<file path="config.mk">
export PLATFORM = ihp-sg13g2
export DESIGN_NAME = sel_arbiter
export DESIGN_NICKNAME = d
export VERILOG_FILES = /design/src/rtl/sel_arb_pkg.sv /design/src/rtl/sel_arb_mux.sv /design/src/rtl/sel_arbiter.sv
export SDC_FILE = /design/constraint.sdc
export NUM_CORES = 1
export LEC_CHECK = 0
export ABC_AREA = 0
export BUFFER_PORTS_ARGS = -buffer_cell sg13g2_buf_2
export CORE_AREA = 17 17 80 83
export DETAILED_ROUTE_END_ITERATION = 8
export DIE_AREA = 0 0 97 100
export HOLD_SLACK_MARGIN = 0.12
export PLACE_DENSITY = 0.3
export RECOVER_POWER = 25
export SYNTH_ARGS = -nofsm -noshare
export SYNTH_HDL_FRONTEND = slang
export SYNTH_SLANG_ARGS = --single-unit
</file>
<file path="constraint.sdc">
create_clock -name CLK -period 0.8 [get_ports CLK]
set_input_delay 0.2 -clock CLK [delete_from_list [all_inputs] [get_ports CLK]]
set_output_delay 0.2 -clock CLK [all_outputs]
set_load 0.1 [all_outputs]
</file>
<file path="src/rtl/sel_arb_pkg.sv">
// sel_arb_pkg: shared definitions for the A/B selector arbiter.
//   state_e     arbiter FSM encoding (IDLE, OWN_A, OWN_B, TURN)
//   SEL_A/SEL_B selector control values (1 selects A, 0 selects B)
package sel_arb_pkg;

  typedef enum logic [1:0] {
    ST_IDLE  = 2'b00,
    ST_OWN_A = 2'b01,
    ST_OWN_B = 2'b10,
    ST_TURN  = 2'b11
  } state_e;

  localparam logic SEL_A = 1'b1;
  localparam logic SEL_B = 1'b0;

endpackage

</file>
<file path="src/rtl/sel_arb_mux.sv">
// sel_arb_mux: registered WIDTH-bit 2:1 selector with a valid flop.
// Ports:
//   CLK, RST_N   clock / async active-low reset
//   gnt_i        a grant is active this cycle (capture enable)
//   sel_i        1 = take a_i, 0 = take b_i
//   a_i, b_i     candidate data
//   q_o          captured data, holds while no grant is active
//   q_valid_o    q_o was captured under a grant on the last edge
module sel_arb_mux
  import sel_arb_pkg::*;
#(
  parameter int WIDTH = 1
) (
  input  logic             CLK,
  input  logic             RST_N,
  input  logic             gnt_i,
  input  logic             sel_i,
  input  logic [WIDTH-1:0] a_i,
  input  logic [WIDTH-1:0] b_i,
  output logic [WIDTH-1:0] q_o,
  output logic             q_valid_o
);

  logic [WIDTH-1:0] q_q;
  logic             vld_q;

  always_ff @(posedge CLK or negedge RST_N) begin
    if (!RST_N) begin
      q_q   <= '0;
      vld_q <= 1'b0;
    end else begin
      vld_q <= gnt_i;
      if (gnt_i) q_q <= (sel_i == SEL_A) ? a_i : b_i;
    end
  end

  assign q_o       = q_q;
  assign q_valid_o = vld_q;

endmodule

</file>
<file path="src/rtl/sel_arbiter.sv">
// sel_arbiter: shares one 2:1 data selector between requesters A and B.
// Round-robin on contention (A wins the first tie after reset), with a
// one-cycle TURN gap whenever ownership passes directly to the other side.
// Optional feature macro: SEL_ARB_TIMEOUT_EN -- revokes an owner after
// MAX_HOLD owned cycles when the other side is waiting.
// Ports:
//   CLK, RST_N       clock / async active-low reset
//   REQ_A, REQ_B     requests
//   A, B             requester data
//   GNT_A, GNT_B     registered grants (mutually exclusive)
//   SEL              registered selector control (1=A, 0=B)
//   Q, Q_VALID       registered selected data and its valid flag
module sel_arbiter
  import sel_arb_pkg::*;
#(
  parameter int WIDTH    = 1,
  parameter int MAX_HOLD = 8
) (
  input  logic             CLK,
  input  logic             RST_N,
  input  logic             REQ_A,
  input  logic             REQ_B,
  input  logic [WIDTH-1:0] A,
  input  logic [WIDTH-1:0] B,
  output logic             GNT_A,
  output logic             GNT_B,
  output logic             SEL,
  output logic [WIDTH-1:0] Q,
  output logic             Q_VALID
);

  if (WIDTH < 1 || MAX_HOLD < 1) begin : g_bad_cfg
    $error("sel_arbiter: WIDTH and MAX_HOLD must be >= 1");
  end

  state_e state_q, state_d;
  logic   sel_q, sel_d;
  logic   last_a_q, last_a_d;   // 1 = A was the most recent owner
  logic   owning;
  logic   enter_own;
  logic   pick_a;
  logic   hold_exp;             // owner has used up its hold budget

  assign owning = (state_q == ST_OWN_A) || (state_q == ST_OWN_B);

  always_comb begin
    state_d   = state_q;
    sel_d     = sel_q;
    last_a_d  = last_a_q;
    enter_own = 1'b0;
    // Tie goes to whoever was not served last; otherwise the lone requester.
    pick_a    = (REQ_A && REQ_B) ? !last_a_q : REQ_A;
    unique case (state_q)
      // TURN is a single dead cycle that then arbitrates exactly like IDLE.
      ST_IDLE, ST_TURN: begin
        if (REQ_A || REQ_B) state_d = pick_a ? ST_OWN_A : ST_OWN_B;
        else                state_d = ST_IDLE;
      end
      ST_OWN_A: if (!REQ_A || (hold_exp && REQ_B)) state_d = REQ_B ? ST_TURN : ST_IDLE;
      ST_OWN_B: if (!REQ_B || (hold_exp && REQ_A)) state_d = REQ_A ? ST_TURN : ST_IDLE;
      default:  state_d = ST_IDLE;
    endcase
    // SEL and LAST move only when a fresh grant is taken.
    if (!owning && (state_d == ST_OWN_A || state_d == ST_OWN_B)) begin
      enter_own = 1'b1;
      sel_d     = (state_d == ST_OWN_A) ? SEL_A : SEL_B;
      last_a_d  = (state_d == ST_OWN_A);
    end
  end

  always_ff @(posedge CLK or negedge RST_N) begin
    if (!RST_N) begin
      state_q  <= ST_IDLE;
      sel_q    <= SEL_B;
      last_a_q <= 1'b0;
    end else begin
      state_q  <= state_d;
      sel_q    <= sel_d;
      last_a_q <= last_a_d;
    end
  end

`ifdef SEL_ARB_TIMEOUT_EN
  localparam int CW = $clog2(MAX_HOLD + 1);
  logic [CW-1:0] hold_q, hold_d;

  assign hold_exp = (hold_q == CW'(MAX_HOLD - 1));

  // Saturates at MAX_HOLD-1 so an uncontended long grant is revoked as soon
  // as the other side shows up, and never wraps.
  always_comb begin
    hold_d = hold_q;
    if (enter_own)                hold_d = '0;
    else if (owning && !hold_exp) hold_d = hold_q + 1'b1;
  end

  always_ff @(posedge CLK or negedge RST_N) begin
    if (!RST_N) hold_q <= '0;
    else        hold_q <= hold_d;
  end
`else
  assign hold_exp = 1'b0;
`endif

  assign GNT_A = (state_q == ST_OWN_A);
  assign GNT_B = (state_q == ST_OWN_B);
  assign SEL   = sel_q;

  sel_arb_mux #(.WIDTH(WIDTH)) u_mux (
    .CLK       (CLK),
    .RST_N     (RST_N),
    .gnt_i     (owning),
    .sel_i     (sel_q),
    .a_i       (A),
    .b_i       (B),
    .q_o       (Q),
    .q_valid_o (Q_VALID)
  );

endmodule
</file>
<file path="ihp-sg13g2_excerpts/config.mk">
# Excerpt of ihp-sg13g2/config.mk
# A value set with ?= is a default, which the design's own settings replace.
export DONT_USE_CELLS += \
sg13g2_lgcp_1 \
sg13g2_sighold \
sg13g2_slgcp_1 \
sg13g2_dfrbp_2
export IO_PLACER_V ?= Metal2
export IO_PLACER_H ?= Metal3
export MIN_ROUTING_LAYER    ?= Metal2
export MAX_ROUTING_LAYER    ?= Metal5
</file>
<file path="ihp-sg13g2_excerpts/tech.lef">
# Excerpt of ihp-sg13g2/lef/sg13g2_tech.lef
LAYER Metal1
  TYPE ROUTING ;
  DIRECTION HORIZONTAL ;
  PITCH 0.42 ;
  WIDTH 0.16 ;
END Metal1
LAYER Metal2
  TYPE ROUTING ;
  DIRECTION VERTICAL ;
  PITCH 0.48 ;
  WIDTH 0.20 ;
END Metal2
LAYER Metal3
  TYPE ROUTING ;
  DIRECTION HORIZONTAL ;
  PITCH 0.42 ;
  WIDTH 0.20 ;
END Metal3
LAYER Metal4
  TYPE ROUTING ;
  DIRECTION VERTICAL ;
  PITCH 0.48 ;
  WIDTH 0.20 ;
END Metal4
LAYER Metal5
  TYPE ROUTING ;
  DIRECTION HORIZONTAL ;
  PITCH 0.42 ;
  WIDTH 0.20 ;
END Metal5
# Excerpt of ihp-sg13g2/lef/sg13g2_stdcell.lef
SITE CoreSite
  CLASS CORE ;
  SIZE 0.48 BY 3.78 ;
END CoreSite
</file>
<file path="ihp-sg13g2_excerpts/setRC.tcl">
# Excerpt of ihp-sg13g2/setRC.tcl
# kohm/um and pF/um, for estimates until the routed wires are extracted.
set_layer_rc -layer Metal2 -resistance 2.53519E-03 -capacitance 1.69121E-04
set_layer_rc -layer Metal3 -resistance 1.54329E-03 -capacitance 1.82832E-04
set_layer_rc -layer Metal4 -resistance 6.31424E-04 -capacitance 1.66454E-04
set_layer_rc -layer Metal5 -resistance 6.84051E-04 -capacitance 8.57431E-05
set_wire_rc -signal -resistance 2.07259E-03 -capacitance 1.73072E-04
set_wire_rc -clock -resistance 2.48603E-03 -capacitance 1.44812E-04
</file>
<file path="ihp-sg13g2_excerpts/cells.lib">
/* An excerpt, not the whole library; the values are those that the flow read. It holds, for a
   selection of cell families, the type with the most instances after synthesis. Some cells of the
   worst setup path after synthesis are included. Delay tables are given for some arcs of that path,
   cut to the rows and columns near its slews and loads. Where several tables fit an arc's edges,
   the slowest sets its delay; tables that set no delay on this path are left out. The other tables
   are samples, cut to their first index points. Everything else is left out. */
/* ihp-sg13g2/lib/sg13g2_stdcell_typ_1p20V_25C.lib */
library (sg13g2_stdcell_typ_1p20V_25C) {
  delay_model : table_lookup;
  capacitive_load_unit (1,pf);
  leakage_power_unit : "1pW";
  time_unit : "1ns";
  voltage_unit : "1V";
  nom_temperature : 25;
  nom_voltage : 1.2;
  operating_conditions (sg13g2_stdcell_typ_1p20V_25C) {
    process : 1;
    temperature : 25;
    voltage : 1.2;
  }
  power_lut_template (POWER_7x7ds1) {
    variable_1 : input_transition_time;
    variable_2 : total_output_net_capacitance;
  }
  lu_table_template (TIMING_DELAY_7x7ds1) {
    variable_1 : input_net_transition;
    variable_2 : total_output_net_capacitance;
  }
  power_lut_template (passive_POWER_7x1ds1) {
    variable_1 : input_transition_time;
  }
  cell (sg13g2_a21o_1) {
    area : 12.7008;
    cell_leakage_power : 158.296;
    pin (X) {
      direction : "output";
      function : "((A1*A2)+B1)";
      timing () {
        related_pin : "B1";
        timing_sense : positive_unate;
        timing_type : combinational;
        when : "(A1 * !A2)";
        cell_rise (TIMING_DELAY_7x7ds1) {
          index_1 ("0.0186, 0.0966");
          index_2 ("0.001, 0.0234, 0.039");
          values ( \
            "0.0528939, 0.119182, 0.162454", \
            "0.0869486, 0.154797, 0.198204" \
          );
        }
      }
    }
    pin (A1) {
      direction : "input";
      capacitance : 0.00271758;
      rise_capacitance : 0.00270998;
      fall_capacitance : 0.00272519;
    }
    pin (A2) {
      direction : "input";
      capacitance : 0.00280734;
      rise_capacitance : 0.00285139;
      fall_capacitance : 0.00276328;
    }
    pin (B1) {
      direction : "input";
      capacitance : 0.00263163;
      rise_capacitance : 0.00269596;
      fall_capacitance : 0.00256731;
    }
  }
  cell (sg13g2_and2_1) {
    area : 9.072;
    cell_leakage_power : 137.61;
    pin (X) {
      direction : "output";
      function : "(A*B)";
      timing () {
        related_pin : "B";
        timing_sense : positive_unate;
        timing_type : combinational;
        cell_rise (TIMING_DELAY_7x7ds1) {
          index_1 ("0.3294, 0.6408, 1.263, 2.5074");
          index_2 ("0.001, 0.0234, 0.039");
          values ( \
            "0.153264, 0.226618, 0.270243", \
            "0.194895, 0.275986, 0.319144", \
            "0.249501, 0.343695, 0.388548", \
            "0.321032, 0.436225, 0.485923" \
          );
        }
      }
    }
    pin (A) {
      direction : "input";
      capacitance : 0.00254256;
      rise_capacitance : 0.00254437;
      fall_capacitance : 0.00254074;
    }
    pin (B) {
      direction : "input";
      capacitance : 0.00253612;
      rise_capacitance : 0.0025895;
      fall_capacitance : 0.00248274;
    }
  }
  cell (sg13g2_dfrbpq_1) {
    area : 48.9888;
    cell_leakage_power : 510.516;
    pin (Q) {
      direction : "output";
      function : "IQ";
      timing () {
        related_pin : "CLK";
        timing_sense : non_unate;
        timing_type : rising_edge;
        cell_rise (TIMING_DELAY_7x7ds1) {
          index_1 ("0.0186, 0.0966");
          index_2 ("0.001, 0.0234");
          values ( \
            "0.156312, 0.221556", \
            "0.193883, 0.259702" \
          );
        }
      }
    }
    pin (CLK) {
      direction : "input";
      capacitance : 0.00276968;
      rise_capacitance : 0.00296935;
      fall_capacitance : 0.00253673;
      internal_power () {
        rise_power (passive_POWER_7x1ds1) {
          index_1 ("0.0186, 0.0966");
          values ( \
            "0.0110468, 0.0106605" \
          );
        }
      }
    }
    pin (D) {
      direction : "input";
      capacitance : 0.00141962;
      rise_capacitance : 0.00140953;
      fall_capacitance : 0.00142972;
    }
    pin (RESET_B) {
      direction : "input";
      capacitance : 0.00508666;
      rise_capacitance : 0.00509659;
      fall_capacitance : 0.00507838;
    }
    ff (IQ,IQN) {
      clear : "RESET_B'";
      clocked_on : "CLK";
      next_state : "D";
    }
  }
  cell (sg13g2_nor2b_1) {
    area : 9.072;
    pin (Y) {
      direction : "output";
      function : "!(A+!B_N)";
      timing () {
        related_pin : "B_N";
        timing_sense : positive_unate;
        timing_type : combinational;
        cell_rise (TIMING_DELAY_7x7ds1) {
          index_1 ("0.0186, 0.0966");
          index_2 ("0.039, 0.0648, 0.108, 0.18");
          values ( \
            "0.292994, 0.441362, 0.689935, 1.10338", \
            "0.327056, 0.475574, 0.724119, 1.13847" \
          );
        }
      }
    }
    pin (A) {
      direction : "input";
      capacitance : 0.00292348;
      rise_capacitance : 0.00299738;
      fall_capacitance : 0.00284958;
    }
    pin (B_N) {
      direction : "input";
      capacitance : 0.00226593;
      rise_capacitance : 0.00229613;
      fall_capacitance : 0.00223574;
    }
  }
  cell (sg13g2_o21ai_1) {
    area : 9.072;
    cell_leakage_power : 126.64;
    pin (Y) {
      direction : "output";
      function : "!((A1+A2)*B1)";
      internal_power () {
        related_pin : "B1";
        rise_power (POWER_7x7ds1) {
          index_1 ("0.0186, 0.0966");
          index_2 ("0.001, 0.0234, 0.039");
          values ( \
            "0.00172614, 0.00224959, 0.00224182", \
            "0.00156982, 0.00200902, 0.00204874" \
          );
        }
      }
    }
    pin (A1) {
      direction : "input";
      capacitance : 0.00337155;
      rise_capacitance : 0.00346418;
      fall_capacitance : 0.00327892;
    }
    pin (A2) {
      direction : "input";
      capacitance : 0.0033406;
      rise_capacitance : 0.00352754;
      fall_capacitance : 0.00315366;
    }
    pin (B1) {
      direction : "input";
      capacitance : 0.00320963;
      rise_capacitance : 0.00329962;
      fall_capacitance : 0.00311964;
    }
  }
}
</file>
## After elaboration in Yosys (flattened, before gate mapping)

Index checks and enable logic that the tools add are counted.

| word-level totals | value |
|---|---|
| register bits | 6 |
| output and inout bits | 5 |
| word-level logic and storage cells | 29 |

| cells by class | value |
|---|---|
| eq/ne operators | 5 |
| multiplexer cells | 10 |
| reductions and logical operators | 9 |

Operators with widths:

| kind | number |
|---|---|
| 2-to-1 mux 2 bit | 6 |
| == test 2 bit (second input constant) | 3 |
| one-hot mux 2 bit (3 select lines) | 1 |
| == test 2 x 1 -> 1 bit (second input constant) | 2 |
| logical OR 1 bit | 3 |
| 2-to-1 mux 1 bit | 3 |
| logical AND 1 bit | 2 |
| zero test 1 bit | 2 |
| zero test 2 bit | 1 |
| OR reduction 2 bit | 1 |

## Depth between registers and ports, before layout

| depth | value |
|---|---|
| depth after elaboration | 8 |
| depth in mapped cells | 3 |
| gate-level depth less buffers | 3 |

## Cells and area by module

Synthesis repeated with hierarchy kept, for this count alone.

| second synthesis, totals | value |
|---|---|
| cells, all modules | 25 |
| area, all modules | 439.1 sq um |

Modules (own cells, without submodules):

| module | times used | cells an instance | area each (sq um) | sequential area each (sq um) |
|---|---|---|---|---|
| sel_arbiter | 1 | 21 | 304.8 | 147.0 |
| sel_arb_mux | 1 | 4 | 134.3 | 98.0 |

## Worst setup path before layout

OpenSTA, ideal clock, no wires.

| timing | value |
|---|---|
| path type | reg-to-reg |
| from | register state_q[0] |
| to | register state_q[0] |
| library setup time | 0.117 ns |
| data arrival time | 1.160 ns |
| slack | -0.477 ns |
| cell stages (with the launch flop) | 4 |
| buffers on the path | 0 |
| clock period less this slack | 1.277 ns |
| cell sequence | dfrbpq_1 nor2b_1 and2_1 a21o_1 |

| between the ends | value |
|---|---|
| elaborated cells between the ends (all ways) | 8 |
| classes of those cells | eq/ne (3); mux (3); reduce/logical (2) |

RTL lines:

| item | RTL line | source |
|---|---|---|
| start, declared | sel_arbiter.sv:36 | `state_e state_q, state_d;` |
| start signal, assigned | sel_arbiter.sv:77 | `state_q <= state_d;` |
| == test 2 x 1 -> 1 bit | - |  |
| via GNT_A | sel_arbiter.sv:25 | `output logic GNT_A,` |
| one-hot mux 2 bit (3 select lines) | sel_arbiter.sv:53 | `unique case (state_q)` |
| via state_d[0] | sel_arbiter.sv:36 |  |

The timed path passes the listed nets, and every way through them passes these cells.
A chain may end at the register's enable or synchronous reset.

## Final worst setup path

| timing | value |
|---|---|
| from | register state_q[0] |
| to | output port GNT_A |

| between the ends | value |
|---|---|
| word-level cells in the longest chain between the ends | 1 |

RTL lines:

| item | RTL line | source |
|---|---|---|
| == test 2 x 1 -> 1 bit | sel_arbiter.sv:105 | `assign GNT_A = (state_q == ST_OWN_A);` |
| end, declared | sel_arbiter.sv:25 |  |

No other way between the ends.

## Use of the excerpt's cells after synthesis

Cells by type:

| cell | number | total area (sq um) |
|---|---|---|
| dfrbpq_1 | 5 | 244.9 |
| o21ai_1 | 4 | 36.3 |
| and2_1 | 3 | 27.2 |
| a21o_1 | 2 | 25.4 |
| nor2b_1 | 2 | 18.1 |
| types not in the excerpt (5) | 7 | 58.1 |
| total | 23 | 410.1 |

## Slew, load and delay along the worst setup path after synthesis

OpenSTA, ideal clock, no wires.

| launch | value |
|---|---|
| path type | reg-to-reg |
| launch clock arrival | 0.0000 ns |

Arcs:

| cell | timing arc | edge in and out | slew at the input (ns) | fanout | output load (pF) | arc delay (ns) | output arrival (ns) |
|---|---|---|---|---|---|---|---|
| dfrbpq_1 | CLK to Q | rise to rise | 0.0000 | 3 | 0.0111 | 0.1767 | 0.1767 |
| nor2b_1 | B_N to Y | rise to rise | 0.0560 | 3 | 0.1061 | 0.6955 | 0.8722 |
| and2_1 | B to X | rise to rise | 0.8724 | 1 | 0.0027 | 0.2217 | 1.0939 |
| a21o_1 | B1 to X | rise to rise | 0.0469 | 1 | 0.0014 | 0.0665 | 1.1604 |

| end of the path | value |
|---|---|
| data arrival time | 1.1604 ns |
| data required time | 0.6831 ns |
| slack | -0.4773 ns |

==> out/qor.txt <==
Fillers: 284
Hold Fails Final Rpt: 0
Area Growth Syn to Fin: 48.2%
Pwr per Cell Area: 2110 nW/um2
Yosys top cell by area: dfrbpq_1
Ys Warns: 1
CTS Root Cell: buf_2
TAP cells: 0
Synth Net Count: 29
Status: finished with violations
Routed wire length per instance: 22.9 um
Core Area: 3770 um2
Iteration-0 DRC Markers: 18
Syn avg cell area: 17.8 um2
CTS tree: built
Via density: 5.10
Worst EP required: 0.60 ns
Max-slew headroom: 91.4%
Via count: 209
Peak supply drop: 5760 uV
Placer Congestion: 0.494
End-of-flow core utilization: 16.1%
PortBufs: 10
Die width: 97 um
Total CTS buffers: 3
Longest Clk Path Bufs: 2
Commonest non-fill, non-tap cells in the layout: 9 x buf_2, 5 x buf_1, 4 x o21ai_1
Largest net degree at the start of global routing: 6
WP data arrival: 0.61 ns
RSZ-0062 raised after global routing: true
Die area: 9700 um2
Post-layout min period: 0.813 ns
Synth top area share: 59.7%
TritonRoute pass-1 iters: 2
Final Non-Filler Cells: 41
F_max: 1230 MHz
Total Wirelength: 937 um
Crit path from: state_q[0]
Failing checks: setup timing
Most common library cell in the layout ignoring fill and taps: buf_2
Critical path startpoint category: register
Critical path endpoint category: output pin
Post-synthesis sequential area ratio: 59.7%
Reg-to-reg slack, setup: 0.06 ns
Worst-Margin Slew: 0.215 ns
Share of layout cells above drive strength 1: 41.5%
Min-delay src: REQ_A
FP Rows: 16
DP Cell Count: 33
Tot Pwr: 0.00128 W
Nets: 48
Clock sink count: 5
Max Cap Violations: 0
Distinct cells, synth: 10
Hold_buf cts: 0
Pins over their fanout limit: 0
CP Cell Sequence: nor2b_2 -> buf_8
CTS H-tree depth: 1
Final Setup Violations: 2
CP Class: reg -> out
Hpwl dp: 731 um
GR Layer Usage Metal3: 3.72%
Multi-input gate area: 161 um2
Vias in the first global route: 248
Initial antenna violation count: 0
Slowest stage cell, crit path: dfrbpq_2
Number of synthesized register bits: 5
Diodes inserted: 0
Clock slew at reported path FFs: 0.04 ns
I/O pin count: 11
First-pass GRT wire length: 1.50 mm
Total gr overflow: 0
Clock Latency Late Sink: 0.15 ns
Slack of the critical path: -0.0133 ns
FF-to-FF Start: state_q[0]
Synth top area cells: dfrbpq_1 60%, o21ai_1 8.8%, and2_1 6.6%
Leakage: 200 nW
Hold WC Path Type: in -> reg
Detail Route Antenna Nets: 0
Metal2 usage: 2.50%
Max Slew Vio Count: 0
Critical Path Stages: 2
Residual DRC: 0
Most used routing layer: Metal3
Tcrit/Tclk final: 102%
Hold EP: SEL
Synthesized cell area: 410 um2
Hold Path Depth: 3
Final Skew: 0.00817 ns
Seq. cell area: 250 um2
Buf/Inv on CP: 1
FF-to-FF path depth: 4
Grt Metal4 use: 0%
Critical R2R Capture: state_q[1]
Die Span Y: 100 um
Synth Instances: 23
Kind of cell adding the most delay to the critical path: flip-flops
Largest stage delay, worst path: 0.21 ns
Total track usage: 1.62%
Largest fanout on the critical path: 3
Starting Density: 10.9%
[repair_timing]
item,4_1_cts,5_1_grt
endpoints found under the hold margin,0,0
resized for setup,0,1
setup buffers,3,1
endpoints found under the setup margin,2,4
[tightest hold or removal path, stage by stage]
cell,delay (ns)
buf_2,0.07
nand2_1,0.05
o21ai_1,0.05
[worst max path at each step]
stage                            end  slack [ns]
after floorplan           state_q[1]       -0.15
after global placement         GNT_A        0.10
after detailed placement       GNT_A        0.12
after CTS                      GNT_A       -0.02
after global routing           GNT_A       -0.06
final                          GNT_A       -0.01
[flip-flops by register name (all words and copies together), names as in the netlist]
signal,count
SEL,1
u_mux.q_o,1
state_q,2
u_mux.q_valid_o,1
[area by class of cell]
cell class | count | share of cell area, %
Multi-Input combinational cell | 16 | 26.6
Inverter | 2 | 1.79
Clock buffer | 3 | 4.48
Clock inverter | 1 | 0.896
Sequential cell | 5 | 41.2
Timing Repair Buffer | 14 | 25.1
[metrics by stage]
stage | setup TNS, ns | hold WS (ns) | setup WS [ns] | cell area (um2)
3_5_place_dp | 0 | 0.296 | 0.116 | 543
2_1_floorplan | -0.278 | 0.297 | -0.148 | 423
3_3_place_gp | 0 | 0.301 | 0.104 | 543
6_report | -0.0193 | 0.249 | -0.0133 | 608
5_1_grt | -0.113 | 0.245 | -0.0598 | 608
4_1_cts | -0.0360 | 0.245 | -0.0237 | 597
[where the power goes]
group          switching [W]  internal [W]
combinational       0.000436      0.000178
sequential         0.0000454      0.000475
clock              0.0000666     0.0000773
total               0.000548      0.000731
[synthesized netlist by cell type (all sizes together)]
cell    number
o21ai        4
nand2        1
nor2         1
dfrbpq       5
a21o         2
xor2         1
and2         3
a21oi        2
inv          2
nor2b        2
[per-layer routing]
| metal | routed length, um | vias up |
|---|---|---|
| Metal4 | 0 | 0 |
| Metal2 | 318 | 94 |
| Metal1 | - | 115 |
| Metal5 | 0 | - |
| Metal3 | 619 | 0 |
[cells by family (layout without fill, tap and decap cells)]
family / Yosys count / in the layout / share of synthesized area [%]
AO/OA/AOI/OAI: 8 / 8 / 19.5
AND/OR/NAND/NOR: 7 / 7 / 14.6
flip-flops: 5 / 5 / 59.7
buffers and inverters: 2 / 20 / 2.65
XOR/XNOR: 1 / 1 / 3.54
No activity file was read; power rests on OpenSTA's default activity.
